Note: the PDK is modified. The flow below ran on ASAP7 with modified .lib files, in which the cells' delays, pin capacitances and power were randomly rescaled. The results are therefore not those of the original ASAP7. The other PDK files (.lef, .gds, wire RC) are unchanged.

**config.mk**
```make
export PLATFORM = asap7
export DESIGN_NAME = mouse_cmd_arbiter_flat
export DESIGN_NICKNAME = d
export VERILOG_FILES = /design/src/rtl/mouse_cmd_arbiter_if.sv /design/src/rtl/mouse_cmd_arbiter.sv /design/src/flat_wrapper.sv
export SDC_FILE = /design/constraint.sdc
export NUM_CORES = 1
export LEC_CHECK = 0
export BUFFER_PORTS_ARGS = -buffer_cell BUFx2_ASAP7_75t_R
export CAP_MARGIN = 30
export CORE_MARGIN = 1.5
export CORE_UTILIZATION = 55
export CORNER = WC
export CTS_CLUSTER_SIZE = 25
export DETAILED_ROUTE_END_ITERATION = 16
export PLACE_DENSITY = 0.77
export RECOVER_POWER = 100
export SETUP_SLACK_MARGIN = 15.0
export SYNTH_ARGS = -nofsm -noshare
export SYNTH_HDL_FRONTEND = slang
export SYNTH_SLANG_ARGS = --single-unit
export WC_NLDM_LIB_FILES = /design/modified/asap7sc7p5t_AO_RVT_SS_nldm_211120.lib /design/modified/asap7sc7p5t_INVBUF_RVT_SS_nldm_220122.lib /design/modified/asap7sc7p5t_OA_RVT_SS_nldm_211120.lib /design/modified/asap7sc7p5t_SIMPLE_RVT_SS_nldm_211120.lib /design/modified/asap7sc7p5t_SEQ_RVT_SS_nldm_220123.lib
```
**constraint.sdc**
```tcl
# times in ps, capacitances in fF
create_clock -name clk -period 2460 [get_ports clk]
set_clock_uncertainty 5 [all_clocks]
set_input_delay 123 -clock clk [delete_from_list [all_inputs] [get_ports clk]]
set_output_delay 123 -clock clk [all_outputs]
set_load 3 [all_outputs]
```
**src/rtl/mouse_cmd_arbiter_if.sv**
```systemverilog
// ---------------------------------------------------------------------------
// mouse_cmd_arbiter_if
//
// Bundles every handshake and byte-bus signal around the mouse command
// arbiter: the two requester channels, the transmitter/receiver byte
// interfaces and the completion report.
//
// Signals:
//   req0_valid / req1_valid  requester command request (held until ready)
//   req0_byte  / req1_byte   requester command byte
//   req0_ready / req1_ready  one-cycle grant pulse back to the requester
//   send_byte                one-cycle start pulse to the transmitter
//   byte_to_send             captured command byte for the transmitter
//   byte_sent                transmitter completion pulse
//   read_enable              receiver enable
//   byte_read                received byte
//   byte_error_code          receiver error code, non-zero = corrupted byte
//   byte_ready               receiver byte-valid pulse
//   done                     one-cycle completion pulse
//   done_id                  requester owning the finished command
//   done_status              completion status (ack/resend/error/timeout)
//   busy                     arbiter is handling a command
//
// Modports:
//   slave   the arbiter itself
//   master  the surroundings (requesters, transmitter, receiver)
// ---------------------------------------------------------------------------
interface mouse_cmd_arbiter_if;
    logic       req0_valid;
    logic [7:0] req0_byte;
    logic       req0_ready;
    logic       req1_valid;
    logic [7:0] req1_byte;
    logic       req1_ready;
    logic       send_byte;
    logic [7:0] byte_to_send;
    logic       byte_sent;
    logic       read_enable;
    logic [7:0] byte_read;
    logic [1:0] byte_error_code;
    logic       byte_ready;
    logic       done;
    logic       done_id;
    logic [1:0] done_status;
    logic       busy;

    modport slave (
        input  req0_valid,
        input  req0_byte,
        input  req1_valid,
        input  req1_byte,
        input  byte_sent,
        input  byte_read,
        input  byte_error_code,
        input  byte_ready,
        output req0_ready,
        output req1_ready,
        output send_byte,
        output byte_to_send,
        output read_enable,
        output done,
        output done_id,
        output done_status,
        output busy
    );

    modport master (
        output req0_valid,
        output req0_byte,
        output req1_valid,
        output req1_byte,
        output byte_sent,
        output byte_read,
        output byte_error_code,
        output byte_ready,
        input  req0_ready,
        input  req1_ready,
        input  send_byte,
        input  byte_to_send,
        input  read_enable,
        input  done,
        input  done_id,
        input  done_status,
        input  busy
    );
endinterface

```
**src/rtl/mouse_cmd_arbiter.sv**
```systemverilog
// ---------------------------------------------------------------------------
// mouse_cmd_arbiter
//
// Shares the PS/2 mouse transmitter and receiver between two command
// requesters (0 = power-up initialisation sequencer, 1 = processor bus
// peripheral). One requester is granted at a time; its byte is sent, the
// mouse acknowledge is collected, resend replies are retried up to
// MAX_RETRIES times and exactly one completion status is reported per
// command.
//
// Parameters:
//   TIMEOUT_CYCLES  cycles allowed from entering WAIT_SENT to the end of
//                   WAIT_ACK for one attempt (2 .. 2^24-1)
//   MAX_RETRIES     resend attempts allowed after the first send
//
// Ports:
//   clk    system clock, rising edge
//   rst_n  asynchronous active-low reset
//   bus    mouse_cmd_arbiter_if.slave (requesters, tx/rx bytes, status)
//
// Status encoding: 00 ack (0xFA), 01 resend retries exhausted,
//                  10 error (0xFC), 11 timeout.
// ---------------------------------------------------------------------------
module mouse_cmd_arbiter #(
    parameter int TIMEOUT_CYCLES = 2000000,
    parameter int MAX_RETRIES    = 3
) (
    input  logic               clk,
    input  logic               rst_n,
    mouse_cmd_arbiter_if.slave bus
);

    localparam int RETRY_W = (MAX_RETRIES < 1) ? 1 : $clog2(MAX_RETRIES + 1);
    localparam logic [RETRY_W-1:0] RETRY_LIMIT  = RETRY_W'(MAX_RETRIES);
    localparam logic [RETRY_W-1:0] RETRY_ONE    = RETRY_W'(1);
    localparam logic [23:0]        TIMEOUT_LAST = 24'(TIMEOUT_CYCLES - 1);

    localparam logic [7:0] ACK_BYTE    = 8'hFA;
    localparam logic [7:0] ERROR_BYTE  = 8'hFC;
    localparam logic [7:0] RESEND_BYTE = 8'hFE;

    localparam logic [1:0] STATUS_ACK     = 2'b00;
    localparam logic [1:0] STATUS_RETRIES = 2'b01;
    localparam logic [1:0] STATUS_ERROR   = 2'b10;
    localparam logic [1:0] STATUS_TIMEOUT = 2'b11;

    typedef enum logic [2:0] {
        S_IDLE,
        S_SEND,
        S_WAIT_SENT,
        S_WAIT_ACK,
        S_DONE
    } state_t;

    state_t               state;
    state_t               state_next;
    logic [RETRY_W-1:0]   retry_count;
    logic [23:0]          timer;
    logic                 owner;
    logic                 last_grant;
    logic [7:0]           byte_reg;
    logic                 done_id_reg;
    logic [1:0]           done_status_reg;

    logic                 grant;
    logic                 grant_id;
    logic                 retry;
    logic                 finish;
    logic [1:0]           finish_status;
    logic                 timed_out;
    logic                 reply_bad;

    // The attempt timer starts at zero in the first WAIT_SENT cycle, so it
    // equals TIMEOUT_CYCLES-1 in the last allowed cycle. ">=" covers a
    // BYTE_SENT arriving in that very cycle, which pushes the timer one past.
    assign timed_out = (timer >= TIMEOUT_LAST);

    // A corrupted byte is treated exactly like an explicit resend request.
    assign reply_bad = (bus.byte_error_code != 2'b00) || (bus.byte_read == RESEND_BYTE);

    // State register.
    always_ff @(posedge clk or negedge rst_n) begin
        if (!rst_n) begin
            state <= S_IDLE;
        end else begin
            state <= state_next;
        end
    end

    // Next-state logic plus the one-cycle control strobes that the datapath
    // below consumes (grant, retry, finish with its status).
    always_comb begin
        state_next    = state;
        grant         = 1'b0;
        grant_id      = 1'b0;
        retry         = 1'b0;
        finish        = 1'b0;
        finish_status = STATUS_ACK;

        case (state)
            S_IDLE: begin
                if (bus.req0_valid || bus.req1_valid) begin
                    grant = 1'b1;
                    // Round-robin only matters under contention: the side
                    // not granted last wins.
                    if (bus.req0_valid && bus.req1_valid) begin
                        grant_id = ~last_grant;
                    end else begin
                        grant_id = bus.req1_valid;
                    end
                    state_next = S_SEND;
                end
            end

            S_SEND: begin
                state_next = S_WAIT_SENT;
            end

            S_WAIT_SENT: begin
                if (bus.byte_sent) begin
                    state_next = S_WAIT_ACK;
                end else if (timed_out) begin
                    finish        = 1'b1;
                    finish_status = STATUS_TIMEOUT;
                end
            end

            S_WAIT_ACK: begin
                // A reply in the final cycle beats the timeout.
                if (bus.byte_ready) begin
                    if (reply_bad) begin
                        if (retry_count < RETRY_LIMIT) begin
                            retry      = 1'b1;
                            state_next = S_SEND;
                        end else begin
                            finish        = 1'b1;
                            finish_status = STATUS_RETRIES;
                        end
                    end else if (bus.byte_read == ACK_BYTE) begin
                        finish        = 1'b1;
                        finish_status = STATUS_ACK;
                    end else if (bus.byte_read == ERROR_BYTE) begin
                        finish        = 1'b1;
                        finish_status = STATUS_ERROR;
                    end else if (timed_out) begin
                        finish        = 1'b1;
                        finish_status = STATUS_TIMEOUT;
                    end
                end else if (timed_out) begin
                    finish        = 1'b1;
                    finish_status = STATUS_TIMEOUT;
                end
            end

            S_DONE: begin
                state_next = S_IDLE;
            end

            default: begin
                state_next = S_IDLE;
            end
        endcase

        if (finish) begin
            state_next = S_DONE;
        end
    end

    // Transaction datapath: captured byte, owner, retry count, attempt timer,
    // completion report and round-robin pointer.
    always_ff @(posedge clk or negedge rst_n) begin
        if (!rst_n) begin
            byte_reg        <= 8'h00;
            owner           <= 1'b0;
            retry_count     <= '0;
            timer           <= 24'd0;
            done_id_reg     <= 1'b0;
            done_status_reg <= STATUS_ACK;
            last_grant      <= 1'b1;
        end else begin
            if (grant) begin
                byte_reg    <= grant_id ? bus.req1_byte : bus.req0_byte;
                owner       <= grant_id;
                retry_count <= '0;
            end else if (retry) begin
                retry_count <= retry_count + RETRY_ONE;
            end

            if (state == S_SEND) begin
                timer <= 24'd0;
            end else if ((state == S_WAIT_SENT) || (state == S_WAIT_ACK)) begin
                timer <= timer + 24'd1;
            end

            // Report is loaded on the edge into DONE so it is already valid
            // while the DONE pulse is high, then held until the next one.
            if (finish) begin
                done_id_reg     <= owner;
                done_status_reg <= finish_status;
            end

            if (state == S_DONE) begin
                last_grant <= owner;
            end
        end
    end

    // READY goes only with the first send of a transaction; retries leave
    // the retry count non-zero, which suppresses it.
    assign bus.req0_ready   = (state == S_SEND) && (retry_count == '0) && !owner;
    assign bus.req1_ready   = (state == S_SEND) && (retry_count == '0) && owner;
    assign bus.send_byte    = (state == S_SEND);
    assign bus.read_enable  = (state == S_WAIT_SENT) || (state == S_WAIT_ACK);
    assign bus.done         = (state == S_DONE);
    assign bus.busy         = (state != S_IDLE);
    assign bus.byte_to_send = byte_reg;
    assign bus.done_id      = done_id_reg;
    assign bus.done_status  = done_status_reg;

endmodule

```
**src/flat_wrapper.sv**
```systemverilog
// flat-port wrapper written by rule: the top's interface ports become plain ports
module mouse_cmd_arbiter_flat 
#(
    parameter int TIMEOUT_CYCLES = 2000000,
    parameter int MAX_RETRIES    = 3
)
  (clk, rst_n, bus_req0_valid, bus_req0_byte, bus_req1_valid, bus_req1_byte, bus_byte_sent, bus_byte_read, bus_byte_error_code, bus_byte_ready, bus_req0_ready, bus_req1_ready, bus_send_byte, bus_byte_to_send, bus_read_enable, bus_done, bus_done_id, bus_done_status, bus_busy);
  mouse_cmd_arbiter_if bus_i ();
  input  logic clk;
  input  logic rst_n;
  input wire logic [$bits(bus_i.req0_valid)-1:0] bus_req0_valid;
  input wire logic [$bits(bus_i.req0_byte)-1:0] bus_req0_byte;
  input wire logic [$bits(bus_i.req1_valid)-1:0] bus_req1_valid;
  input wire logic [$bits(bus_i.req1_byte)-1:0] bus_req1_byte;
  input wire logic [$bits(bus_i.byte_sent)-1:0] bus_byte_sent;
  input wire logic [$bits(bus_i.byte_read)-1:0] bus_byte_read;
  input wire logic [$bits(bus_i.byte_error_code)-1:0] bus_byte_error_code;
  input wire logic [$bits(bus_i.byte_ready)-1:0] bus_byte_ready;
  output wire logic [$bits(bus_i.req0_ready)-1:0] bus_req0_ready;
  output wire logic [$bits(bus_i.req1_ready)-1:0] bus_req1_ready;
  output wire logic [$bits(bus_i.send_byte)-1:0] bus_send_byte;
  output wire logic [$bits(bus_i.byte_to_send)-1:0] bus_byte_to_send;
  output wire logic [$bits(bus_i.read_enable)-1:0] bus_read_enable;
  output wire logic [$bits(bus_i.done)-1:0] bus_done;
  output wire logic [$bits(bus_i.done_id)-1:0] bus_done_id;
  output wire logic [$bits(bus_i.done_status)-1:0] bus_done_status;
  output wire logic [$bits(bus_i.busy)-1:0] bus_busy;
  assign bus_i.req0_valid = bus_req0_valid;
  assign bus_i.req0_byte = bus_req0_byte;
  assign bus_i.req1_valid = bus_req1_valid;
  assign bus_i.req1_byte = bus_req1_byte;
  assign bus_i.byte_sent = bus_byte_sent;
  assign bus_i.byte_read = bus_byte_read;
  assign bus_i.byte_error_code = bus_byte_error_code;
  assign bus_i.byte_ready = bus_byte_ready;
  assign bus_req0_ready = bus_i.req0_ready;
  assign bus_req1_ready = bus_i.req1_ready;
  assign bus_send_byte = bus_i.send_byte;
  assign bus_byte_to_send = bus_i.byte_to_send;
  assign bus_read_enable = bus_i.read_enable;
  assign bus_done = bus_i.done;
  assign bus_done_id = bus_i.done_id;
  assign bus_done_status = bus_i.done_status;
  assign bus_busy = bus_i.busy;
  mouse_cmd_arbiter #(.TIMEOUT_CYCLES(TIMEOUT_CYCLES), .MAX_RETRIES(MAX_RETRIES)) u_core (.clk(clk), .rst_n(rst_n), .bus(bus_i));
endmodule
```
**asap7_excerpts/config.mk**
```make
# Some lines of asap7/config.mk
# The design's config.mk overrides what is set with ?=.
export DONT_USE_CELLS          = *x1p*_ASAP7* *xp*_ASAP7*
export DONT_USE_CELLS          += SDF* ICG*
export MIN_ROUTING_LAYER       ?= M2
export MIN_CLK_ROUTING_LAYER   ?= M4
export MAX_ROUTING_LAYER       ?= M7
```
**asap7_excerpts/tech.lef**
```lef
# Some lines of asap7/lef/asap7_tech_1x_201209.lef
LAYER M2
  TYPE ROUTING ;
  DIRECTION HORIZONTAL ;
  WIDTH 0.018 ;
  PITCH 0.045 0.036 ;
END M2
LAYER M3
  TYPE ROUTING ;
  DIRECTION VERTICAL ;
  PITCH 0.036 ;
  WIDTH 0.018 ;
END M3
LAYER M4
  TYPE ROUTING ;
  DIRECTION HORIZONTAL ;
  PITCH 0.048 ;
  WIDTH 0.024 ;
END M4
LAYER M5
  TYPE ROUTING ;
  DIRECTION VERTICAL ;
  PITCH 0.048 ;
  WIDTH 0.024 ;
END M5
LAYER M6
  TYPE ROUTING ;
  DIRECTION HORIZONTAL ;
  PITCH 0.064 ;
  WIDTH 0.032 ;
END M6
LAYER M7
  TYPE ROUTING ;
  DIRECTION VERTICAL ;
  PITCH 0.064 ;
  WIDTH 0.032 ;
  TYPE ROUTING ;
  DIRECTION VERTICAL ;
END M7
# Some lines of asap7/lef/asap7sc7p5t_28_R_1x_220121a.lef
SITE asap7sc7p5t
  CLASS CORE ;
  SIZE 0.054 BY 0.270 ;
END asap7sc7p5t
```
**asap7_excerpts/setRC.tcl**
```tcl
# Some lines of asap7/setRC.tcl
# kohm/um and fF/um, for estimates until the routed wires are extracted.
set_layer_rc -layer M2 -resistance 4.62311E-02 -capacitance 1.84542E-01
set_layer_rc -layer M3 -resistance 3.63251E-02 -capacitance 1.53955E-01
set_layer_rc -layer M4 -resistance 2.03083E-02 -capacitance 1.89434E-01
set_layer_rc -layer M5 -resistance 1.93005E-02 -capacitance 1.71593E-01
set_layer_rc -layer M6 -resistance 1.18619E-02 -capacitance 1.76146E-01
set_layer_rc -layer M7 -resistance 1.25311E-02 -capacitance 1.47030E-01
set_wire_rc -signal -resistance 3.23151E-02 -capacitance 1.73323E-01
set_wire_rc -clock -resistance 5.13971E-02 -capacitance 1.44549E-01
```
**asap7_excerpts/modified/cells.lib**
```liberty
/* Modified .lib (not the original ASAP7 values) */
/* Excerpt of the modified library that the flow read. It holds, for a selection of cell families,
   the type with the most total area after synthesis of run 1. Some cells of the worst setup path
   after layout of run 1 are included. Delay tables are given for some arcs of that path, cut to the
   rows and columns near its slews and loads. The other tables are samples, cut to their first index
   points. All files have the units and conditions of the first. Everything else is left out. */
/* /design/modified/asap7sc7p5t_AO_RVT_SS_nldm_211120.lib (modified) */
library (asap7sc7p5t_AO_RVT_SS_nldm_211120) {
  delay_model : table_lookup;
  capacitive_load_unit (1,ff);
  leakage_power_unit : "1pW";
  time_unit : "1ps";
  voltage_unit : "1V";
  nom_voltage : 0.63;
  lu_table_template (delay_template_7x7_x1) {
    variable_1 : input_net_transition;
    variable_2 : total_output_net_capacitance;
  }
  cell (AO21x2_ASAP7_75t_R) {
    area : 0.10206;
    pin (Y) {
      direction : output;
      function : "(A1 * A2) + (B)";
      timing () {
        related_pin : "A1";
        timing_sense : positive_unate;
        timing_type : combinational;
        cell_fall (delay_template_7x7_x1) {
          index_1 ("10, 20, 40");
          index_2 ("2.88, 5.76, 11.52");
          values ( \
            "84.9196, 102.012, 131.509", \
            "90.3427, 107.33, 136.917", \
            "103.053, 119.537, 149.635" \
          );
        }
      }
    }
    pin (A1) {
      direction : input;
      capacitance : 0.592196;
    }
    pin (A2) {
      direction : input;
      capacitance : 0.609139;
    }
    pin (B) {
      direction : input;
      capacitance : 0.609831;
    }
  }
  cell (AOI21x1_ASAP7_75t_R) {
    area : 0.11664;
    leakage_power () {
      value : 1266.14;
    }
    pin (Y) {
      direction : output;
      function : "(!A1 * !B) + (!A2 * !B)";
    }
    pin (A1) {
      direction : input;
      capacitance : 1.18387;
    }
    pin (A2) {
      direction : input;
      capacitance : 1.01815;
    }
    pin (B) {
      direction : input;
      capacitance : 1.2263;
    }
  }
}
/* /design/modified/asap7sc7p5t_INVBUF_RVT_SS_nldm_220122.lib (modified) */
library (asap7sc7p5t_INVBUF_RVT_SS_nldm_211120) {
  lu_table_template (delay_template_7x7_x1) {
    variable_1 : input_net_transition;
    variable_2 : total_output_net_capacitance;
  }
  power_lut_template (power_template_7x7_x1) {
    variable_1 : input_transition_time;
    variable_2 : total_output_net_capacitance;
  }
  cell (BUFx2_ASAP7_75t_R) {
    area : 0.0729;
    leakage_power () {
      value : 1244.69;
    }
    pin (Y) {
      direction : output;
      function : "A";
      timing () {
        related_pin : "A";
        timing_sense : positive_unate;
        timing_type : combinational;
        cell_rise (delay_template_7x7_x1) {
          index_1 ("20, 40, 80, 160");
          index_2 ("5.76, 11.52, 23.04");
          values ( \
            "86.541, 122.613, 194.025", \
            "99.7316, 135.642, 207.072", \
            "119.934, 156.097, 227.292", \
            "147.812, 184.193, 255.374" \
          );
        }
      }
    }
    pin (A) {
      direction : input;
      capacitance : 0.592605;
    }
  }
  cell (INVx1_ASAP7_75t_R) {
    area : 0.04374;
    leakage_power () {
      value : 360.651;
    }
    pin (Y) {
      direction : output;
      function : "!A";
      timing () {
        related_pin : "A";
        timing_sense : negative_unate;
        timing_type : combinational;
        cell_fall (delay_template_7x7_x1) {
          index_1 ("80, 160, 320");
          index_2 ("1.44, 2.88, 5.76, 11.52");
          values ( \
            "39.6735, 54.1542, 75.4531, 109.911", \
            "53.9599, 73.9137, 104.147, 147.348", \
            "73.1849, 101.221, 143.456, 204.615" \
          );
        }
      }
      internal_power () {
        related_pin : "A";
        rise_power (power_template_7x7_x1) {
          index_1 ("5, 10, 20");
          index_2 ("0.72, 1.44");
          values ( \
            "0.1419, 0.144091", \
            "0.137844, 0.140966", \
            "0.133196, 0.135354" \
          );
        }
      }
    }
    pin (A) {
      direction : input;
      capacitance : 0.613492;
    }
  }
}
/* /design/modified/asap7sc7p5t_OA_RVT_SS_nldm_211120.lib (modified) */
library (asap7sc7p5t_OA_RVT_SS_nldm_211120) {
  lu_table_template (delay_template_7x7_x1) {
    variable_1 : input_net_transition;
    variable_2 : total_output_net_capacitance;
  }
  power_lut_template (power_template_7x7_x1) {
    variable_1 : input_transition_time;
    variable_2 : total_output_net_capacitance;
  }
  cell (OAI21x1_ASAP7_75t_R) {
    area : 0.11664;
    leakage_power () {
      value : 1336.45;
    }
    pin (Y) {
      direction : output;
      function : "(!A1 * !A2) + (!B)";
      timing () {
        related_pin : "A2";
        timing_sense : negative_unate;
        timing_type : combinational;
        cell_rise (delay_template_7x7_x1) {
          index_1 ("40, 80");
          index_2 ("1.44, 2.88, 5.76");
          values ( \
            "55.6901, 74.6086, 110.603", \
            "69.2443, 91.6732, 130.68" \
          );
        }
      }
      internal_power () {
        related_pin : "B";
        when : "(!A1 * A2)";
        rise_power (power_template_7x7_x1) {
          index_1 ("5, 10");
          index_2 ("0.72, 1.44, 2.88");
          values ( \
            "0.265519, 0.268841, 0.271757", \
            "0.2608, 0.264115, 0.268815" \
          );
        }
      }
    }
    pin (A1) {
      direction : input;
      capacitance : 0.863722;
    }
    pin (A2) {
      direction : input;
      capacitance : 0.734468;
    }
    pin (B) {
      direction : input;
      capacitance : 0.98075;
    }
  }
}
/* /design/modified/asap7sc7p5t_SIMPLE_RVT_SS_nldm_211120.lib (modified) */
library (asap7sc7p5t_SIMPLE_RVT_SS_nldm_211120) {
  lu_table_template (delay_template_7x7_x1) {
    variable_1 : input_net_transition;
    variable_2 : total_output_net_capacitance;
  }
  cell (AND2x2_ASAP7_75t_R) {
    area : 0.08748;
    pin (Y) {
      direction : output;
      function : "(A * B)";
      timing () {
        related_pin : "A";
        timing_sense : positive_unate;
        timing_type : combinational;
        cell_fall (delay_template_7x7_x1) {
          index_1 ("160, 320");
          index_2 ("1.44, 2.88, 5.76");
          values ( \
            "132.304, 142.503, 158.714", \
            "173.501, 184.984, 202.704" \
          );
        }
      }
    }
    pin (A) {
      direction : input;
      capacitance : 0.357997;
    }
    pin (B) {
      direction : input;
      capacitance : 0.39231;
    }
  }
  cell (AND4x1_ASAP7_75t_R) {
    area : 0.10206;
    leakage_power () {
      value : 857.708;
    }
    pin (Y) {
      direction : output;
      function : "(A * B * C * D)";
    }
    pin (A) {
      direction : input;
      capacitance : 0.442449;
    }
    pin (B) {
      direction : input;
      capacitance : 0.408753;
    }
    pin (C) {
      direction : input;
      capacitance : 0.405847;
    }
    pin (D) {
      direction : input;
      capacitance : 0.421185;
    }
  }
  cell (NAND2x1_ASAP7_75t_R) {
    area : 0.08748;
    leakage_power () {
      value : 683.333;
    }
    pin (Y) {
      direction : output;
      function : "(!A) + (!B)";
      timing () {
        related_pin : "B";
        timing_sense : negative_unate;
        timing_type : combinational;
        cell_rise (delay_template_7x7_x1) {
          index_1 ("40, 80, 160, 320");
          index_2 ("0.72, 1.44");
          values ( \
            "31.6545, 40.2611", \
            "42.1591, 53.8577", \
            "56.5425, 72.7137", \
            "77.3991, 98.6136" \
          );
        }
      }
    }
    pin (A) {
      direction : input;
      capacitance : 0.82316;
    }
    pin (B) {
      direction : input;
      capacitance : 0.822755;
    }
  }
  cell (NOR2x1_ASAP7_75t_R) {
    area : 0.08748;
    leakage_power () {
      value : 595.113;
    }
    pin (Y) {
      direction : output;
      function : "(!A * !B)";
      timing () {
        related_pin : "A";
        timing_sense : negative_unate;
        timing_type : combinational;
        cell_rise (delay_template_7x7_x1) {
          index_1 ("5, 10");
          index_2 ("0.72, 1.44, 2.88");
          values ( \
            "25.5188, 34.0285, 50.8621", \
            "28.5055, 37.0784, 53.9812" \
          );
        }
      }
    }
    pin (A) {
      direction : input;
      capacitance : 0.73336;
    }
    pin (B) {
      direction : input;
      capacitance : 0.74541;
    }
  }
  cell (OR3x1_ASAP7_75t_R) {
    area : 0.08748;
    leakage_power () {
      value : 973.409;
    }
    pin (Y) {
      direction : output;
      function : "(A) + (B) + (C)";
      timing () {
        related_pin : "A";
        timing_sense : positive_unate;
        timing_type : combinational;
        cell_rise (delay_template_7x7_x1) {
          index_1 ("5, 10, 20");
          index_2 ("0.72, 1.44, 2.88");
          values ( \
            "29.6462, 37.1567, 51.5483", \
            "32.3338, 39.8812, 54.3406", \
            "37.6937, 45.201, 59.4961" \
          );
        }
      }
    }
    pin (A) {
      direction : input;
      capacitance : 0.488769;
    }
    pin (B) {
      direction : input;
      capacitance : 0.454704;
    }
    pin (C) {
      direction : input;
      capacitance : 0.455167;
    }
  }
  cell (TIEHIx1_ASAP7_75t_R) {
    area : 0.04374;
    leakage_power () {
      value : 0.530404;
    }
    pin (H) {
      direction : output;
      function : "1";
    }
  }
  cell (XNOR2x2_ASAP7_75t_R) {
    area : 0.16038;
    leakage_power () {
      value : 1836.78;
    }
    pin (Y) {
      direction : output;
      function : "(A * B) + (!A * !B)";
      timing () {
        related_pin : "A";
        timing_sense : positive_unate;
        timing_type : combinational;
        when : "B";
        cell_rise (delay_template_7x7_x1) {
          index_1 ("5, 10, 20");
          index_2 ("1.44, 2.88");
          values ( \
            "56.0731, 66.4214", \
            "58.4001, 68.7521", \
            "62.9866, 73.3196" \
          );
        }
      }
    }
    pin (A) {
      direction : input;
      capacitance : 0.811972;
    }
    pin (B) {
      direction : input;
      capacitance : 0.772912;
    }
  }
}
/* /design/modified/asap7sc7p5t_SEQ_RVT_SS_nldm_220123.lib (modified) */
library (asap7sc7p5t_SEQ_RVT_SS_nldm_220123) {
  lu_table_template (delay_template_7x7) {
    variable_1 : input_net_transition;
    variable_2 : total_output_net_capacitance;
  }
  power_lut_template (passive_power_template_7x1) {
    variable_1 : input_transition_time;
  }
  cell (DFFASRHQNx1_ASAP7_75t_R) {
    area : 0.37908;
    leakage_power () {
      value : 3643.99;
    }
    pin (QN) {
      direction : output;
      function : "IQN";
      timing () {
        related_pin : "CLK";
        timing_sense : non_unate;
        timing_type : rising_edge;
        cell_rise (delay_template_7x7) {
          index_1 ("80, 160");
          index_2 ("0.72, 1.44");
          values ( \
            "189.721, 205.336", \
            "219.331, 234.952" \
          );
        }
      }
    }
    pin (CLK) {
      direction : input;
      capacitance : 0.364545;
      internal_power () {
        when : "(!D * !RESETN * !SETN * !QN)";
        rise_power (passive_power_template_7x1) {
          index_1 ("5, 10");
          values ( \
            "0.284439, 0.282333" \
          );
        }
      }
    }
    pin (D) {
      direction : input;
      capacitance : 0.443361;
    }
    pin (RESETN) {
      direction : input;
      capacitance : 0.591381;
    }
    pin (SETN) {
      direction : input;
      capacitance : 0.862184;
    }
    ff (IQN,IQNN) {
      clear : "!SETN";
      clocked_on : "CLK";
      next_state : "!D";
      preset : "!RESETN";
    }
  }
}
```
Results with the modified .lib:
== Word level (Yosys, flattened, before mapping) ==
Index checks and enable logic that the tools add are counted.

* Input port bits: 32
* Logic and storage cells: 77
* Output and inout bits: 17
* Bits in registers: 42

* Order comparisons: 2
* Eq/ne operators: 12
* Muxes and demuxes: 37
* $add $sub $neg: 2
* Bitwise logic cells: 1
* Reductions and logical operators: 15

{| class="wikitable"
|+ Operators with widths
! cell !! number
|-
| 2-to-1 mux 24 bit || 2
|-
| adder 24 x 1 -> 24 bit (second input constant) || 1
|-
| equality test 8 bit (second input constant) || 3
|-
| >= comparator 24 x 21 -> 1 bit (second input constant) || 1
|-
| 2-to-1 mux 3 bit || 6
|-
| 2-to-1 mux 1 bit || 17
|-
| 2-to-1 mux 2 bit || 8
|-
| one-hot mux 3 bit (4 select lines) || 1
|-
| != test 3 x 1 -> 1 bit (second input constant) || 3
|-
| 2-to-1 mux 8 bit || 1
|-
| equality test 3 x 2 -> 1 bit (second input constant) || 2
|-
| != test 3 x 2 -> 1 bit (second input constant) || 2
|-
| nonzero test 2 bit || 3
|-
| AND reduction 5 bit || 1
|-
| logical AND 1 bit || 4
|-
| one-hot mux 2 bit (2 select lines) || 1
|-
| equality test 3 x 1 -> 1 bit (second input constant) || 1
|-
| equality test 3 bit (second input constant) || 1
|-
| zero test 3 bit || 1
|-
| logical OR 1 bit || 3
|-
| nonzero test 3 bit || 1
|-
| adder 2 x 1 -> 2 bit (second input constant) || 1
|-
| zero test 2 bit || 1
|-
| < comparator 2 bit (second input constant) || 1
|-
| other kinds (3) || 3
|}

== Longest topological paths before layout ==
Gate-level depths: netlist of run 1.

* Word-level depth: 9
* Gate-level depth with buffers: 8
* Gate-level depth less buffers: 7

== Worst setup path before layout of run 1 ==
OpenSTA, ideal clock, no wires.

* Path type: register to register
* Start: register u_core.timer[11]
* End: register u_core.state[0]
* Path buffers: 1
* Cell stages (with the launch flop): 8
* Setup slack: 1452.7 ps
* Data arrival time: 976.7 ps
* Required time: 2429.4 ps
* Library setup time: 25.6 ps
* Cell sequence: DFFASRHQNx1 -> AND4x1 -> AND5x1 -> AND5x1 -> AO21x2 -> OAI21x1 -> OA211x2 -> BUFx6f

* Longest elaborated chain between the ends: 9
* Elaborated cells on any way between the ends: 15
* Classes of those cells: 1 x order compare; 5 x eq/ne; 8 x mux; 1 x reduce/logical

{| class="wikitable"
|+ Ends and longest elaborated chain
! item !! RTL line !! source
|-
| start: declaration || mouse_cmd_arbiter.sv:58 || <nowiki>logic [23:0] timer;</nowiki>
|-
| start signal: assignment || mouse_cmd_arbiter.sv:192 || <nowiki>timer <= timer + 24'd1;</nowiki>
|-
| >= comparator 24 x 21 -> 1 bit (*) || mouse_cmd_arbiter.sv:76 || <nowiki>assign timed_out = (timer >= TIMEOUT_LAST);</nowiki>
|-
| 2-to-1 mux 1 bit (*) || mouse_cmd_arbiter.sv:122, mouse_cmd_arbiter.sv:145, mouse_cmd_arbiter.sv:149 ||
|-
| 2-to-1 mux 1 bit || mouse_cmd_arbiter.sv:142 || <nowiki>end else if (bus.byte_read == ERROR_BYTE) begin</nowiki>
|-
| 2-to-1 mux 1 bit || mouse_cmd_arbiter.sv:139 || <nowiki>end else if (bus.byte_read == ACK_BYTE) begin</nowiki>
|-
| 2-to-1 mux 1 bit || mouse_cmd_arbiter.sv:131 || <nowiki>if (reply_bad) begin</nowiki>
|-
| 2-to-1 mux 1 bit || mouse_cmd_arbiter.sv:130 || <nowiki>if (bus.byte_ready) begin</nowiki>
|-
| one-hot mux 1 bit (2 select lines) (*) || mouse_cmd_arbiter.sv:100 || <nowiki>case (state)</nowiki>
|-
| != test 3 x 1 -> 1 bit (no line) / != test 3 x 2 -> 1 bit (equally long branches) || - ||
|-
| AND reduction 5 bit (no line) || - ||
|-
| end signal: assignment || mouse_cmd_arbiter.sv:86 || <nowiki>state <= state_next;</nowiki>
|-
| end: declaration || mouse_cmd_arbiter.sv:55 || <nowiki>state_t state;</nowiki>
|}

Every way passes the cells marked *; elsewhere a longest branch is shown, timed or not.
A chain may end at the register's enable or synchronous reset.

== Worst setup path in the final report of run 1 ==
* Start: register u_core.state[1]
* End: register u_core.done_status_reg[1] (netlist: u_core.bus.done_status[1])

* Longest elaborated chain between the ends: 2
* Elaborated cells on any way between the ends: 4
* Classes of those cells: 2 x eq/ne; 2 x mux

{| class="wikitable"
|+ Ends and longest elaborated chain
! item !! RTL line !! source
|-
| equality test 3 x 2 -> 1 bit || mouse_cmd_arbiter.sv:100 ||
|-
| one-hot mux 2 bit (2 select lines) / one-hot mux 1 bit (2 select lines) (equally long branches) || mouse_cmd_arbiter.sv:100 ||
|-
| end signal: assignment || mouse_cmd_arbiter.sv:199 || <nowiki>done_status_reg <= finish_status;</nowiki>
|-
| end: declaration || mouse_cmd_arbiter.sv:63 || <nowiki>logic [1:0] done_status_reg;</nowiki>
|}

Several ways; a longest one is shown, not always the timed one.

== Cells and area after synthesis of run 1, for the excerpt's cell types ==
{| class="wikitable"
|+ Instances and area
! library cell !! number !! area of all instances (µm²)
|-
| DFFASRHQNx1 || 42 || 15.921
|-
| OAI21x1 || 19 || 2.216
|-
| INVx1 || 39 || 1.706
|-
| OR3x1 || 18 || 1.575
|-
| AOI21x1 || 13 || 1.516
|-
| NAND2x1 || 16 || 1.400
|-
| NOR2x1 || 13 || 1.137
|-
| BUFx2 || 13 || 0.948
|-
| AND4x1 || 8 || 0.816
|-
| AND2x2 || 6 || 0.525
|-
| XNOR2x2 || 3 || 0.481
|-
| AO21x2 || 1 || 0.102
|-
| TIEHIx1 || 1 || 0.044
|-
| types not in the excerpt (14) || 91 || 9.477
|-
| total || 283 || 37.864
|}

== Cell delays on the worst setup path of the routed design of run 1 ==
Extracted parasitics: loads include the wires, and delays are computed at the effective capacitance, not at the whole load.

* Path type: register to register
* Launch clock arrival: 165.5 ps

{| class="wikitable"
|+ Arc by arc
! library cell !! timing arc !! edges !! input wire delay (ps) !! input transition (ps) !! load capacitance (fF) !! cell delay (ps)
|-
| DFFASRHQNx1 || CLK -> QN || rise -> rise || 0.0 || 90.0 || 0.61 || 191.0
|-
| BUFx2 || A -> Y || rise -> rise || 0.0 || 52.7 || 9.12 || 126.4
|-
| INVx1 || A -> Y || rise -> fall || 1.2 || 141.6 || 4.17 || 81.8
|-
| NAND2x1 || B -> Y || fall -> rise || 0.2 || 96.0 || 0.67 || 44.1
|-
| BUFx2 || A -> Y || rise -> rise || 0.1 || 52.3 || 13.84 || 155.0
|-
| INVx1 || A -> Y || rise -> fall || 1.8 || 209.3 || 10.78 || 157.5
|-
| AND2x2 || A -> Y || fall -> fall || 0.7 || 196.5 || 0.63 || 135.8
|-
| AO21x2 || A1 -> Y || fall -> fall || 0.0 || 36.0 || 2.89 || 100.4
|-
| OAI21x1 || A2 -> Y || fall -> rise || 0.4 || 53.2 || 3.95 || 93.8
|-
| AO22x1 || A2 -> Y || rise -> rise || 0.2 || 141.6 || 0.55 || 121.6
|}

* Data arrival time: 1377.6 ps
* Required time: 2581.8 ps
* Setup slack: 1204.2 ps

Results with the modified .lib:
==> metrics.txt, run 1 <==
outcome finished clean; Startpoint Class flip-flop; # hold bufs at CTS 4; post-cts gate resize count 0; Synth warnings 1; Max-slew headroom 17.0%; final setup TNS 0 ps; Distinct cells, synth 27; IO Port Bufs 48; critical path class flip-flop to flip-flop; Overflow after GRT 0; Worst Path Buf+Inv 4; top-count cell post-synth DFFASRHQNx1; clock buffer depth 2; DRT antenna net count 0; overall routed net length 732 um; Fillers 381; Final Hold Vio Count 0; Least-Margin Pin Slew 266 ps; Area Growth Syn to Fin 18.8%; crit-path max FO 16; Worst path top cell family by delay buffers and inverters; gpl congestion 0.535; routed len/inst 1.69 um; H-tree depth 2; Max Freq 796 MHz; via count 2850; HPWL after DPL 582 um; first-pass GRT wire length 1200 um; CP Launch Point u_core.state[1]; First-pass DRT Iterations 4; Slew Limit Fails 0; Worst setup EP type flip-flop; Ports 49; Reg clk slew, reported paths 102 ps; crit-path cells BUFx2 -> INVx1 -> NAND2x1 -> BUFx2 -> INVx1 -> AND2x2 -> AO21x2 -> OAI21x1 -> AO22x1; Worst Path Arrival 1378 ps; initial core utilization 56.6%; slowest cell on the critical path DFFASRHQNx1; hold path start bus_req0_byte[7]; vias in the first global route 2647; max reg flops 24; Core Box Area 66.9 um^2; Worst EP required 2582 ps; Synth Cell Area 37.9 um^2; share of the yosys chip area belonging to registers 42.0%; total die area 128 um^2; most flop-heavy register u_core.timer; setup violators final 0; CTS tree done; antenna cells 0; RR Startpoint u_core.state[1]; min cycle time layout 1256 ps; most common library cells after synthesis DFFASRHQNx1, INVx1, OAI21x1; GRT Total Usage 7.28%; row cnt 30; vias per cell 6.57; Starting DRT DRC Count 48; Die Wd 11.3 um; Yosys reg bits 42; DP Worst Slack 1225 ps; leading area contributor after synthesis DFFASRHQNx1; Die Y 11.3 um; worst IR drop on VDD 0.452 mV; Most used DFF post-synth DFFASRHQNx1; Num CTS Buffers 5; Syn Inst Count 283; DRC Markers 0; Clk Latency, worst-skew pair 171 ps; pwr dens 1610 nW/um^2; # clock sinks 42; top cells by area, synth DFFASRHQNx1, OAI21x1, OA21x2; max cap viols 0; ys async rst share 100%; Syn Area/Cell 0.134 um^2; part of the cycle the worst path needs 51.0%; Hold WC Path Type input pin to flip-flop; largest net degree at the start of global routing 22; Root Buffer Master BUFx2; Nets 405; CP peak stage delay 191 ps; Yosys top cell area share 42.0%; RSZ-0062 raised after global routing no; P_leak 321 nW; postcts setup bufs 0; Setup WS post-layout 1204 ps; ratio of cells with drive above 1 in the final layout 32.1%
-- cell type report --
class / instances / area, um^2 / area share (%)
clock buffers: 8 / 0.642 / 1.43
flip-flops and latches: 42 / 15.9 / 35.4
well taps: 60 / 1.75 / 3.89
inverters: 39 / 1.71 / 3.79
tie cells: 42 / 1.84 / 4.09
multi-input cells: 186 / 19.0 / 42.2
repair buffers: 57 / 4.16 / 9.24
-- cell families (layout without fill, tap and decap cells) --
kind of cell	count (synthesis)	in the layout	share of synthesized area, %
AND/OR/NAND/NOR	96	96	23.5
XOR/XNOR	3	3	1.27
flip-flops	42	42	42.0
AO/OA/AOI/OAI	87	87	25.3
other	1	42	0.116
buffers and inverters	54	104	7.78
-- per-layer routing --
layer  up-vias  routed length (um)  global-route usage (%)
M1        1111                   -                       -
M2        1531                 252                    14.8
M3         173                 375                    15.4
M4          35                  81                    3.21
M5           0                  23                    2.03
M6           0                   0                       0
M7           -                   0                       0
-- tightest hold or removal path: stages --
cell     delay [ps]
BUFx2            44
INVx1            16
OA211x2          74
AOI21x1          29
-- per-stage QoR --
step                      area [um^2]  hold WS [ps]  instances  power [mW]  utilization, %
after detailed placement         44.0           137        422      0.0640            65.8
after CTS                        45.0          26.1        434      0.0727            67.2
final                            45.0          31.4        434      0.0724            67.2
after global placement           44.0           137        422      0.0635            65.8
after floorplan                  39.7          35.7        324      0.0584               -
after global routing             45.0          19.3        434      0.0750            67.2
-- placed cells by master, fill, tap and decap left out, types with 6 or more instances in the layout --
| cell type | synthesis | routed |
|---|---|---|
| DFFASRHQNx1 | 42 | 42 |
| AO21x1 | 17 | 17 |
| AND2x2 | 6 | 6 |
| NOR2x1 | 13 | 13 |
| AOI21x1 | 13 | 13 |
| OA21x2 | 18 | 18 |
| AND3x1 | 9 | 9 |
| OAI21x1 | 19 | 19 |
| INVx1 | 39 | 39 |
| NAND2x1 | 16 | 16 |
| OR4x1 | 9 | 9 |
| BUFx2 | 13 | 63 |
| OA211x2 | 14 | 14 |
| TIEHIx1 | 1 | 42 |
| OR2x2 | 12 | 12 |
| OR3x1 | 18 | 18 |
| AND4x1 | 8 | 8 |
-- where the power goes --
group          total (mW)  switching (mW)  internal (mW)
registers          0.0280         0.00390         0.0241
clock network     0.00885         0.00441        0.00443
logic              0.0355          0.0171         0.0181
-- final timing paths --
check	end	slack, ps	cells after the start
max	u_core.bus.done_status[1]	1204	9
max reg2reg	u_core.bus.done_status[1]	1204	9
min reg2reg	u_core.bus.byte_to_send[7]	173	1
min in group asynchronous	u_core.last_grant	50	4
max in group asynchronous	u_core.retry_count[0]	2166	5
min	u_core.bus.byte_to_send[7]	31	4
Power figures use the tool's default switching activity.
==> run 2, diff against run 1 <==
==> constraint.sdc (replaced) <==
# times in ps, capacitances in fF
create_clock -name clk -period 1255 [get_ports clk]
set_clock_uncertainty 5 [all_clocks]
set_input_delay 62.75 -clock clk [delete_from_list [all_inputs] [get_ports clk]]
set_output_delay 62.75 -clock clk [all_outputs]
set_load 3 [all_outputs]
Results with the modified .lib:
==> run 2 against run 1 <==
Flip-flop and latch count unchanged. Combinational power grew 100%. Cell count rose by 3.9%. Largest power group unchanged. Setup slack lost 990 ps. Critical path depth shrank 2. Sequential share of layout area decreased by 1.0 points. Hold slack lost 13 ps. Highest routed layer unchanged. Sequential power rose by 100%.
==> metrics.txt, run 2 (same netlist as run 1, synthesis figures left out) <==
first-pass GRT wire length 1270 um; Reg clk slew, reported paths 105 ps; H-tree depth 2; hold path start bus_byte_ready; CP Launch Point u_core.state[1]; Clk pwr share 13.2%; max cap viols 0; Net Sw Frac 34.8%; Ports 49; Worst setup EP type flip-flop; First-pass DRT Iterations 4; IO Port Bufs 48; largest net degree at the start of global routing 27; Logic pwr share 48.6%; CTS tree done; worst r2r dst u_core.state[0]; Slew Limit Fails 0; Startpoint Class flip-flop; # clock sinks 42; Area Growth Syn to Fin 22.2%; row cnt 30; internal power 0.0954 mW; DRC Markers 0; worst IR drop on VDD 0.965 mV; final setup TNS 0 ps; HPWL after DPL 578 um; setup violators final 0; P_leak 338 nW; antenna cells 0; Core Box Area 66.9 um^2; sw power 0.0510 mW; outcome finished clean; vias in the first global route 2771; Final Hold Vio Count 0; clock buffer depth 2; min cycle time layout 1039 ps; crit-path max FO 13; pwr dens 3170 nW/um^2; WHS 18.8 ps; part of the cycle the worst path needs 82.8%; overall routed net length 768 um; commonest cells after routing, fill and taps aside BUFx2, DFFASRHQNx1, TIEHIx1; Max Freq 963 MHz; Reg power frac 38.2%; Worst Path Arrival 1223 ps; Overflow after GRT 0; WHS Path Cells 4; via count 2930; Max-slew headroom 9.60%; critical path class flip-flop to flip-flop; routed len/inst 1.70 um; gpl congestion 0.542; most flop-heavy register u_core.timer; most common cell after layout, fill and taps aside BUFx2; ratio of cells with drive above 1 in the final layout 35.0%; Num CTS Buffers 5; Clk Latency, worst-skew pair 171 ps; GRT Total Usage 7.70%; Die Y 11.3 um; DRT antenna net count 0; initial core utilization 56.6%; RSZ-0062 raised after global routing no; Least-Margin Pin Slew 289 ps; vias per cell 6.50; Die Wd 11.3 um; Hold EP u_core.bus.done_status[1]; Starting DRT DRC Count 57; worst reg2reg path depth 7; max reg flops 24; total die area 128 um^2; Fillers 371; flop2flop setup slack 216 ps; Root Buffer Master BUFx2; Nets 422; Hold WC Path Type input pin to flip-flop; Worst EP required 1439 ps; RR Startpoint u_core.state[1]
-- run 2: cell count changes in the layout (fill, tap and decap cells not counted) --
cell	change
BUFx2	+18
BUFx10	+1
BUFx3	-1
BUFx4f	-1
-- run 2: timing repair --
item | 4_1_cts | 5_1_grt
hold endpoints to repair | 34 | 1
hold buffers | 20 | 1
setup buffers | 0 | 0
-- run 2: power groups by stage --
stage	logic, mW	clock network (mW)	registers (mW)
finish	0.0714	0.0194	0.0560
global route	0.0750	0.0203	0.0568
CTS	0.0715	0.0197	0.0559
detailed placement	0.0687	0	0.0568
global placement	0.0683	0	0.0567
floorplan	0.0593	0	0.0549
-- run 2: per-stage QoR --
stage	setup slack, ps	power, mW	instance area [um^2]	util, %	cells
after global placement	245	0.125	44.0	65.8	422
final	216	0.147	46.3	69.2	451
after detailed placement	222	0.126	44.0	65.8	422
after floorplan	248	0.114	39.7	-	324
after CTS	220	0.147	46.3	69.2	450
after global routing	178	0.152	46.3	69.2	451
-- run 2: worst max-delay path by stage --
stage,end,slack (ps),cells past startpoint
3_5_place_dp,u_core.state[0],222,7
6_report,u_core.state[0],216,7
2_1_floorplan,u_core.state[0],248,7
4_1_cts,u_core.state[0],220,7
3_3_place_gp,u_core.state[0],245,7
5_1_grt,u_core.state[0],178,7
-- run 2: metal layers --
metal	vias to the layer above	GRT usage (%)	part of all wire (%)	wire length (um)
M7	-	0	0	0
M6	0	0	0	0
M1	1145	-	-	-
M2	1590	15.3	33	256
M5	0	1.96	2.9	22
M4	29	3.11	9.9	76
M3	166	16.9	54	413
-- run 2: area by class of cell --
class	instances	area, um^2	share of cell area, %
sequential	42	15.9	34.4
timing repair buffer	74	5.39	11.7
tie	42	1.84	3.97
multi-input combinational	186	19.0	41.0
tap	60	1.75	3.78
inverter	39	1.71	3.69
clock buffer	8	0.714	1.54
-- run 2: worst max-delay path, stage by stage, from the launching register on --
cell and delay (ps):
DFFASRHQNx1 293, INVx1 103, NAND2x1 45, INVx1 111
AND5x1 163, AO21x2 84, OAI21x1 80, OA211x2 170
==> run 3, diff against run 2 <==
--- a/config.mk
+++ b/config.mk
@@ -8,7 +8,7 @@
 export BUFFER_PORTS_ARGS = -buffer_cell BUFx2_ASAP7_75t_R
 export CAP_MARGIN = 30
 export CORE_MARGIN = 1.5
-export CORE_UTILIZATION = 55
+export CORE_UTILIZATION = 52
 export CORNER = WC
 export CTS_CLUSTER_SIZE = 25
 export DETAILED_ROUTE_END_ITERATION = 16
==> constraint.sdc (replaced) <==
# times in ps, capacitances in fF
create_clock -name clk -period 860 [get_ports clk]
set_clock_uncertainty 5 [all_clocks]
set_input_delay 43 -clock clk [delete_from_list [all_inputs] [get_ports clk]]
set_output_delay 43 -clock clk [all_outputs]
set_load 3 [all_outputs]
Results with the modified .lib:
==> run 3 against run 2 <==
The flow now finishes with violations (negative setup slack). Via count increased by 9.7%. Hold slack got worse by 7.5 ps. Combinational power is 75% higher. Sequential share of layout area down 2.8 points. Die area up 4.2%. Critical path type unchanged.
==> metrics.txt, run 3 (same netlist as run 1, synthesis figures left out) <==
# clock sinks 42; outcome finished with violations; first-pass GRT wire length 1370 um; Worst setup EP type flip-flop; Slew Limit Fails 0; Least-Margin Pin Slew 277 ps; Fillers 366; Final Hold Vio Count 0; Clk Latency, worst-skew pair 172 ps; Finished Cell Area 50.4 um^2; critical path class flip-flop to flip-flop; Max-slew headroom 13.3%; DRC Markers 0; CTS tree done; Num CTS Buffers 5; Max Freq 1100 MHz; commonest cells after routing, fill and taps aside BUFx2, DFFASRHQNx1, TIEHIx1; Die Wd 11.5 um; most flop-heavy register u_core.timer; vias in the first global route 3011; RSZ-0062 raised after global routing yes; Worst Path Arrival 1033 ps; antenna cells 0; total power 0.227 mW; Core Box Area 71.0 um^2; H-tree depth 2; Overflow after GRT 0; routed len/inst 1.68 um; overall routed net length 837 um; Starting DRT DRC Count 70; row cnt 31; gpl congestion 0.587; final setup TNS -429 ps; HPWL after DPL 613 um; via count 3213; ratio of cells with drive above 1 in the final layout 43.1%; max reg flops 24; Nets 468; Ports 49; min cycle time layout 913 ps; First-pass DRT Iterations 3; placed cell area 46.1 um^2; largest net degree at the start of global routing 23; crit-path max FO 6; FF/Latch Area 15.9 um^2; P_leak 385 nW; worst IR drop on VDD 1.74 mV; Setup WS post-layout -52.8 ps; failing checks negative setup slack; part of the cycle the worst path needs 106%; DRT antenna net count 0; setup violators final 13; Startpoint Class flip-flop; Area Growth Syn to Fin 33.1%; final instance count without filler cells 498; total die area 133 um^2; placed instance count 451; DP Worst Slack -42.5 ps; Die Y 11.5 um; max cap viols 0; vias per cell 6.45; post-layout util 71.0%; GRT Total Usage 7.64%; multi-input logic area 19.6 um^2; WHS 11.3 ps; initial core utilization 53.4%; Reg clk slew, reported paths 101 ps; IO Port Bufs 48; Root Buffer Master BUFx2; clock buffer depth 2; Worst EP required 981 ps; Hold WC Path Type input pin to flip-flop; most common cell after layout, fill and taps aside BUFx2; pwr dens 4510 nW/um^2
run 3: cell types whose count changed in the layout (fill, tap and decap cells not counted), sizes merged:
cell and delta:
OA211 +1, OA21 +1, BUF +43
run 3: where the power goes:
part           internal (mW)  switching, mW  total, mW
logic                 0.0675         0.0573      0.125
registers             0.0688        0.00852     0.0774
clock network         0.0119         0.0130     0.0249
run 3: repair_timing:
item	4_1_cts	5_1_grt
hold buffers	23	3
setup buffers	9	3
setup endpoints to repair	26	31
endpoints found under the hold margin	30	2
pin swaps	13	22
cloned	1	1
gates resized for setup	10	11
run 3: critical path, cell delays in order, from the launching register on:
cell and delay (ps):
DFFASRHQNx1 223, OR4x1 136, OR5x1 146, OR4x1 137, OR4x1 107, XNOR2x2 80, NOR2x1 31
run 3: path summary, 6_finish.rpt:
kind                                    startpoint                    endpoint  slack [ps]  cells past startpoint
worst max-delay path               u_core.timer[3]            u_core.timer[19]         -53                      6
worst min-delay path              bus_req0_byte[6]  u_core.bus.byte_to_send[6]          11                      5
worst max register to register     u_core.timer[3]            u_core.timer[19]         -53                      6
worst min register to register  u_core.bus.done_id          u_core.bus.done_id         166                      1
max in group asynchronous                    rst_n           u_core.last_grant         591                      5
min in group asynchronous                    rst_n            u_core.timer[16]          55                      5
run 3: cell type report:
class | count | share of cell area [%]
Tap cell | 62 | 3.59
Tie cell | 42 | 3.64
Inverter | 39 | 3.44
Timing Repair Buffer | 118 | 17.7
Multi-Input combinational cell | 188 | 38.8
Sequential cell | 42 | 31.6
Clock buffer | 7 | 1.19
run 3: layer usage:
metal  GRT usage [%]  vias to the layer above  wire [um]
M3              16.2                      182        434
M7                 0                        -          0
M2              15.7                     1762        284
M1                 -                     1241          -
M6                 0                        0          0
M5              2.06                        0         24
M4              3.06                       28         92
